===== src/rtl/i281_multicycle_ctrl.sv =====
// Multicycle FETCH/DECODE/EXEC/MEM/WB sequencer for the i281 datapath.
// Optional single-step start when I281_STEP_EN is defined.
module i281_multicycle_ctrl #(
   parameter int CNT_W = 16
) (
   input  logic             clock,
   input  logic             reset,
   input  logic             run,
   input  logic             step,
   input  logic [3:0]       opcode,
   input  logic             br_taken,
   output logic             ir_we,
   output logic             pc_we,
   output logic             pc_sel,
   output logic             rf_we,
   output logic             flag_we,
   output logic             dmem_we,
   output logic             dmem_src,
   output logic [2:0]       state,
   output logic             busy,
   output logic [CNT_W-1:0] retired
);

   typedef enum logic [2:0] {
      S_IDLE   = 3'd0,
      S_FETCH  = 3'd1,
      S_DECODE = 3'd2,
      S_EXEC   = 3'd3,
      S_MEM    = 3'd4,
      S_WB     = 3'd5
   } state_t;

   localparam logic [3:0] OP_NOOP   = 4'b0000;
   localparam logic [3:0] OP_INPUT  = 4'b0001;
   localparam logic [3:0] OP_MOVE   = 4'b0010;
   localparam logic [3:0] OP_LOADI  = 4'b0011;
   localparam logic [3:0] OP_ADD    = 4'b0100;
   localparam logic [3:0] OP_ADDI   = 4'b0101;
   localparam logic [3:0] OP_SUB    = 4'b0110;
   localparam logic [3:0] OP_SUBI   = 4'b0111;
   localparam logic [3:0] OP_LOAD   = 4'b1000;
   localparam logic [3:0] OP_LOADF  = 4'b1001;
   localparam logic [3:0] OP_STORE  = 4'b1010;
   localparam logic [3:0] OP_STOREF = 4'b1011;
   localparam logic [3:0] OP_SHIFT  = 4'b1100;
   localparam logic [3:0] OP_CMP    = 4'b1101;
   localparam logic [3:0] OP_JUMP   = 4'b1110;
   localparam logic [3:0] OP_BRANCH = 4'b1111;

   state_t           state_reg;
   state_t           state_next;
   logic             busy_reg;
   logic [CNT_W-1:0] retired_reg;
   logic             instr_end;
   logic             start;

   logic is_flag;
   logic is_wb;
   logic is_load;
   logic is_store;
   logic is_input;
   logic is_jump;
   logic is_branch;

   // Any opcode not listed (including X in simulation) falls to default and behaves as NOOP.
   always_comb begin
      is_flag   = 1'b0;
      is_wb     = 1'b0;
      is_load   = 1'b0;
      is_store  = 1'b0;
      is_input  = 1'b0;
      is_jump   = 1'b0;
      is_branch = 1'b0;
      case (opcode)
         OP_INPUT:                       is_input  = 1'b1;
         OP_MOVE, OP_LOADI:              is_wb     = 1'b1;
         OP_ADD, OP_ADDI, OP_SUB, OP_SUBI,
         OP_SHIFT: begin
            is_wb   = 1'b1;
            is_flag = 1'b1;
         end
         OP_CMP:                         is_flag   = 1'b1;
         OP_LOAD, OP_LOADF:              is_load   = 1'b1;
         OP_STORE, OP_STOREF:            is_store  = 1'b1;
         OP_JUMP:                        is_jump   = 1'b1;
         OP_BRANCH:                      is_branch = 1'b1;
         OP_NOOP:                        is_wb     = 1'b0;
         default:                        is_wb     = 1'b0;
      endcase
   end

`ifdef I281_STEP_EN
   logic step_prev;

   always_ff @(posedge clock or negedge reset) begin
      if (!reset) step_prev <= 1'b0;
      else        step_prev <= step;
   end

   // Only consulted in IDLE, so rising edges seen while busy are dropped.
   assign start = run | (step & ~step_prev);
`else
   logic unused_step;
   assign unused_step = step;
   assign start       = run;
`endif

   always_comb begin
      state_next = state_reg;
      instr_end  = 1'b0;
      case (state_reg)
         S_IDLE:   if (start) state_next = S_FETCH;
         S_FETCH:  state_next = S_DECODE;
         S_DECODE: state_next = S_EXEC;
         S_EXEC: begin
            if (is_load || is_store || is_input) state_next = S_MEM;
            else if (is_wb)                      state_next = S_WB;
            else                                 instr_end  = 1'b1;
         end
         S_MEM: begin
            if (is_load) state_next = S_WB;
            else         instr_end  = 1'b1;
         end
         S_WB:     instr_end  = 1'b1;
         default:  state_next = S_IDLE;
      endcase
      // run is sampled only at instruction boundaries, never mid-instruction.
      if (instr_end) state_next = run ? S_FETCH : S_IDLE;
   end

   always_ff @(posedge clock or negedge reset) begin
      if (!reset) begin
         state_reg   <= S_IDLE;
         busy_reg    <= 1'b0;
         retired_reg <= '0;
      end else begin
         state_reg <= state_next;
         busy_reg  <= (state_next != S_IDLE);
         if (instr_end) retired_reg <= retired_reg + CNT_W'(1);
      end
   end

   // Strobes decode from the registered state so an async reset clears them at once.
   always_comb begin
      ir_we    = (state_reg == S_FETCH);
      pc_sel   = (state_reg == S_EXEC) && (is_jump || (is_branch && br_taken));
      pc_we    = (state_reg == S_FETCH) || pc_sel;
      rf_we    = (state_reg == S_WB);
      flag_we  = (state_reg == S_EXEC) && is_flag;
      dmem_we  = (state_reg == S_MEM) && (is_store || is_input);
      dmem_src = (state_reg == S_MEM) && is_input;
   end

   assign state   = state_reg;
   assign busy    = busy_reg;
   assign retired = retired_reg;

endmodule

===== config.mk =====
export PLATFORM = ihp-sg13g2
export DESIGN_NAME = i281_multicycle_ctrl
export DESIGN_NICKNAME = d
export VERILOG_FILES = /design/src/rtl/i281_multicycle_ctrl.sv
export SDC_FILE = /design/constraint.sdc
export NUM_CORES = 1
export LEC_CHECK = 0
export BUFFER_PORTS_ARGS = -buffer_cell sg13g2_buf_4
export CAP_MARGIN = 20
export CORE_MARGIN = 24
export CORE_UTILIZATION = 50
export CTS_BUF_LIST = sg13g2_buf_16
export CTS_CLUSTER_DIAMETER = 40
export CTS_CLUSTER_SIZE = 5
export DETAILED_ROUTE_END_ITERATION = 8
export HOLD_SLACK_MARGIN = 0.02
export PLACE_DENSITY = 0.79
export REMOVE_ABC_BUFFERS = 1
export SLEW_MARGIN = 10
export SYNTH_ARGS = -nofsm -noshare
export SYNTH_HDL_FRONTEND = slang
export SYNTH_SLANG_ARGS = --single-unit

===== constraint.sdc =====
create_clock -name clock -period 1.5 [get_ports clock]
set_input_delay 0.225 -clock clock [delete_from_list [all_inputs] [get_ports clock]]
set_output_delay 0.225 -clock clock [all_outputs]
set_load 0.005 [all_outputs]

==> out/metrics.cfg, run 1 <==
[cts]
htree_num_levels=2
root_buffer=buf_16
clkSinkCount=20
path_clk_slew_ns=0.02
cts_tree=built
clock_latency_ns=0.13
cts.path.max_buffers=2
cts_setup_buffers=0
cts_buffers=5
ctsHoldBuffers=0
cts_resized=0

[synth]
ys_ff_latch=20
synthTopCellsByArea=dfrbpq_1 (51%), xnor2_1 (7.5%), xor2_1 (5.3%)
synthTopCellsByCount=dfrbpq_1 (20), nand2_1 (10), xnor2_1 (10)
syn_area_um2=1930
syn-instance-count=112
yosysMostFrequentCell=dfrbpq_1
ys_seq_area_frac=0.507
netlist.top_cell.by_area=dfrbpq_1
yosysWarnings=1
yosys_most_used_dff=dfrbpq_1
synth_top_area_frac=0.507
syn_avg_cell_area_um2=17.3
synthDistinctLibCells=27

[sta]
slew_headroom=0.912
min_period_over_period=0.867
fmax_ghz=0.769
finalMaxSlewViolations=0
setup_slack_ns=0.200
hold_viol_final=0
setup_tns_ns=0
skew_ns=0.000547
drv_fanout=0
setup_violations=0
fin_crit_ns=1.30
rsz0062_at_grt=no
worst_pin_slew_ns=0.221

[finish]
stdcell_count=155
n_antenna_cell=0
layout.nets=166
syn_to_final_growth_pct=37.2
largest_reg_flops=16
drive_gt1_frac=0.271
final_util=0.755

[global_routing]
grt_use_total=0.0465
antenna_found_initial=0
grt-ovfl-total=0
grt_max_degree=9
grt_pass1_vias=947
grt_pass1_wl_mm=6.24

[critical_path]
cp_cell_sequence=nand2_1 > nor2_1 > nand2_1 > nor3_1 > or2_1 > buf_4
r2r_setup_slack_ns=0.22
r2r_end=retired[14]
critPathKind=flop to output port
required_ns=1.27
worstPathArrival_ns=1.07
cp_slowest_stage_delay_ns=0.27
start_kind=flop
regToRegStartpoint=retired[0]
worst_path_most_repeated_cell=nand2_1
r2r_cells=5
crit_fanout=8
critPathBufInv=1
critical_path.top_delay_family=simple AND/OR/NAND/NOR gates
cp_slowest_cell=dfrbpq_1
end_kind=output port

[floorplan]
fp-row-count=15
initial_utilization=0.550
taps=0
io_pins=36
die_h_um=110
core_area_um2=3510
die_x_um=110
dieArea_um2=12100

[placed_design]
hpwl_mm=3.20
place_ws_ns=0.118
io_buffers=34
place_inst=150
globalplace.congestion=0.510

[route]
wl_metal4_um=44
antenna_left=0
via_per_inst=5.55
routed_wl_mm=3.76
drc=0
drt_iter0_markers=40
wl_metal2_mm=2.19
wl_metal3_mm=1.53
vias=860
dr.pass1.iters=4
wl_per_cell_um=24.3

[hold_path]
worstHoldPathType=input port to flop
hp-start=run
hold_path_end=busy
hold_depth=3

[pwr]
p_leak_nw=78.6
powerDensity_nw_per_um2=819
ir_drop_mv=8.08

[run_status]
status=finished clean

[job]
max_cap_violations=0

-- per-layer routing --
metal	part of all wire	GRT usage
Metal5	0	0
Metal4	0.012	0
Metal3	0.41	0.0657
Metal2	0.58	0.128
-- where the power goes --
group	switching, mW	total, mW	internal, mW
sequential	0.100	0.999	0.899
combinational	0.226	0.528	0.302
clock	0.159	0.643	0.484
-- per-stage QoR --
stage                     hold WS, ns  power, mW  area [um2]
final                           0.264       2.17        2650
after global routing            0.288       2.28        2650
after CTS                       0.259       2.19        2650
after detailed placement        0.270       1.54        2420
after global placement          0.271       1.51        2420
after floorplan                 0.264       1.21        1880
-- worst max path at each step --
stage / start / to / depth (start not counted)
2_1_floorplan: opcode[3] / retired[10] / 5
3_3_place_gp: opcode[3] / retired[10] / 7
3_5_place_dp: opcode[3] / retired[14] / 7
4_1_cts: state[1] / pc_we / 6
5_1_grt: retired[0] / retired[14] / 5
6_report: state[1] / pc_we / 6
-- cells by family (layout without fill, tap and decap cells) --
logic type,after synthesis,count (layout),synth area share
flip-flops,20,20,0.507
buffers and inverters,12,55,0.0526
XOR/XNOR,17,17,0.128
AO/OA/AOI/OAI,12,12,0.0638
AND/OR/NAND/NOR,51,51,0.249
-- tightest hold or removal path, delay by kind of cell --
kind                   cells  cell delay (ns)
buffers and inverters      1             0.06
AOI/OAI and AO/OA          2             0.07
-- cells in the final DEF, fill, tap and decap left out, types with 2 or more instances in the layout --
master	instances
nand2_1	10
nor3_1	8
buf_1	7
a21oi_1	3
nand3b_1	2
buf_4	34
buf_16	5
or2_1	2
o21ai_1	5
a21o_1	2
nor2_1	9
nor3_2	2
and2_1	2
nor2b_1	4
nand3_1	2
xnor2_1	10
xor2_1	7
inv_1	9
dfrbpq_1	20
nand2b_1	4
-- area by class of cell --
cell class,count,area (um2)
Timing Repair Buffer,41,544
Clock buffer,5,227
Inverter,9,49.0
Multi-Input combinational cell,80,851
Sequential cell,20,980
Fill cell,144,860
Note: power is estimated with default switching activity, not from simulation.
==> run 2, diff against run 1 <==
--- a/config.mk
+++ b/config.mk
@@ -15,7 +15,6 @@
 export DETAILED_ROUTE_END_ITERATION = 8
 export HOLD_SLACK_MARGIN = 0.02
 export PLACE_DENSITY = 0.79
-export REMOVE_ABC_BUFFERS = 1
 export SLEW_MARGIN = 10
 export SYNTH_ARGS = -nofsm -noshare
 export SYNTH_HDL_FRONTEND = slang
==> run 2 against run 1 <==
- non-clock buffer count stayed put
- register-to-register slack better by 0.03 ns
- via count up 2.3%
- worst hold slack improved by 0.014 ns
- flip-flop and latch count stayed put
- die area unchanged
- count of clock-buffer cells in the layout did not move
- clock power increased by 0.6%
- sequential share of layout area stayed put
- critical endpoint unchanged
==> out/metrics.cfg, run 2 (same netlist as run 1, synthesis figures left out) <==
[run_status]
status=finished clean  ; unchanged

[sta]
worst_pin_slew_ns=0.223  ; was 0.221 ns
slew_headroom=0.911  ; was 0.912
setup_violations=0  ; unchanged
hold_viol_final=0  ; unchanged
drv_fanout=0  ; unchanged
finalMaxSlewViolations=0  ; unchanged
setup_tns_ns=0  ; unchanged
rsz0062_at_grt=no  ; unchanged
skew_ns=0.00143  ; was 0.000547 ns
fin_crit_ns=1.30  ; about the same
min_period_over_period=0.865  ; was 0.867
fmax_ghz=0.770  ; was 0.769 GHz

[global_routing]
grt_pass1_vias=933  ; was 947
antenna_found_initial=0  ; unchanged
grt_use_total=0.0461  ; was 0.0465
grt_max_degree=9  ; unchanged
grt-ovfl-total=0  ; unchanged
grt_pass1_wl_mm=6.24  ; unchanged

[floorplan]
initial_utilization=0.550  ; unchanged
io_pins=36  ; unchanged
fp-row-count=15  ; unchanged
taps=0  ; unchanged
die_h_um=110  ; unchanged
die_x_um=110  ; unchanged
dieArea_um2=12100  ; unchanged
core_area_um2=3510  ; unchanged

[critical_path]
cp_slowest_stage_delay_ns=0.26  ; was 0.27 ns
critical_path.top_delay_family=simple AND/OR/NAND/NOR gates  ; unchanged
required_ns=1.27  ; about the same
worst_path_most_repeated_cell=nand2_1  ; unchanged
critPathBufInv=1  ; unchanged
worstPathArrival_ns=1.07  ; about the same
cp_cell_sequence=nand2_1 > nor2_1 > nand2_1 > nor3_1 > or2_1 > buf_4  ; unchanged
crit_fanout=8  ; unchanged
critPathKind=flop to output port  ; unchanged
cp_slowest_cell=dfrbpq_1  ; unchanged
start_kind=flop  ; unchanged
end_kind=output port  ; unchanged

[cts]
clkSinkCount=20  ; unchanged
cts_tree=built  ; unchanged
ctsHoldBuffers=0  ; unchanged
cts_buffers=5  ; unchanged
htree_num_levels=2  ; unchanged
cts_setup_buffers=0  ; unchanged
path_clk_slew_ns=0.02  ; about the same
cts.path.max_buffers=2  ; unchanged
root_buffer=buf_16  ; unchanged
cts_resized=0  ; unchanged
clock_latency_ns=0.13  ; about the same

[route]
drc=0  ; unchanged
via_per_inst=5.68  ; was 5.55
vias=880  ; was 860
wl_per_cell_um=24.9  ; was 24.3 um
dr.pass1.iters=4  ; unchanged
antenna_left=0  ; unchanged
routed_wl_mm=3.86  ; was 3.76 mm
drt_iter0_markers=74  ; was 40

[placed_design]
place_inst=150  ; unchanged
globalplace.congestion=0.526  ; was 0.510
io_buffers=34  ; unchanged
hpwl_mm=3.11  ; was 3.20 mm

[finish]
n_antenna_cell=0  ; unchanged
layout_commonest_cell=buf_4  ; unchanged
stdcell_count=155  ; unchanged
syn_to_final_growth_pct=37.2  ; unchanged
largest_reg_flops=16  ; unchanged
drive_gt1_frac=0.271  ; unchanged
layout.nets=166  ; unchanged
layout_common_cells=buf_4 (34), dfrbpq_1 (20), xnor2_1 (10), nand2_1 (10)  ; unchanged

[hold_path]
worstHoldPathType=input port to flop  ; unchanged

[job]
max_cap_violations=0  ; unchanged

[pwr]
p_leak_nw=79.4  ; was 78.6 nW
powerDensity_nw_per_um2=820  ; was 819 nW/um2
ir_drop_mv=16.4  ; was 8.08 mV

[synth]
synth.net_count=121

run 2: cell counts in the layout (fill, tap and decap cells not counted):
Identical to the previous run, type by type.
run 2: power breakdown:
part	internal [mW]	total (mW)	switching, mW
sequential	0.899	0.994	0.0948
combinational	0.302	0.534	0.232
clock	0.484	0.647	0.163
run 2: cell type report:
class / instances / area (um2)
multi-input combinational: 80 / 851
clock buffer: 5 / 227
inverter: 9 / 49.0
timing repair buffer: 41 / 544
fill: 136 / 860
sequential: 20 / 980
run 2: layer usage:
metal / wire length [um] / track usage / up-vias
Metal1: - / - / 476
Metal2: 2330 / 0.128 / 391
Metal3: 1490 / 0.0642 / 13
Metal4: 40 / 0 / 0
Metal5: 0 / 0 / -
run 2: worst register-to-register path, stage by stage (launching register included):
cell and delay [ns]:
dfrbpq_1 0.23, nand3_1 0.19, nor3_2 0.18, nand4_1 0.22
nor3_1 0.17, xor2_1 0.13
run 2: worst paths after layout:
path                        startpoint           to  slack [ns]  cells after the start
hold reg to reg            retired[15]  retired[15]        0.28                      1
setup / recovery              state[1]        pc_we        0.20                      6
hold / removal                     run         busy        0.28                      3
min in group asynchronous        reset   retired[8]        0.31                      1
setup reg to reg            retired[0]  retired[15]        0.25                      5
max in group asynchronous        reset   retired[0]        0.92                      2
run 2: per-stage QoR:
stage	hold WS [ns]	area [um2]	power [mW]	utilization	setup slack (ns)
after floorplan	0.264	1930	1.26	-	0.403
after global placement	0.271	2420	1.51	0.690	0.170
after detailed placement	0.270	2420	1.53	0.690	0.156
after CTS	0.267	2650	2.19	0.755	0.204
after global routing	0.294	2650	2.28	0.755	0.0724
final	0.278	2650	2.17	0.755	0.202
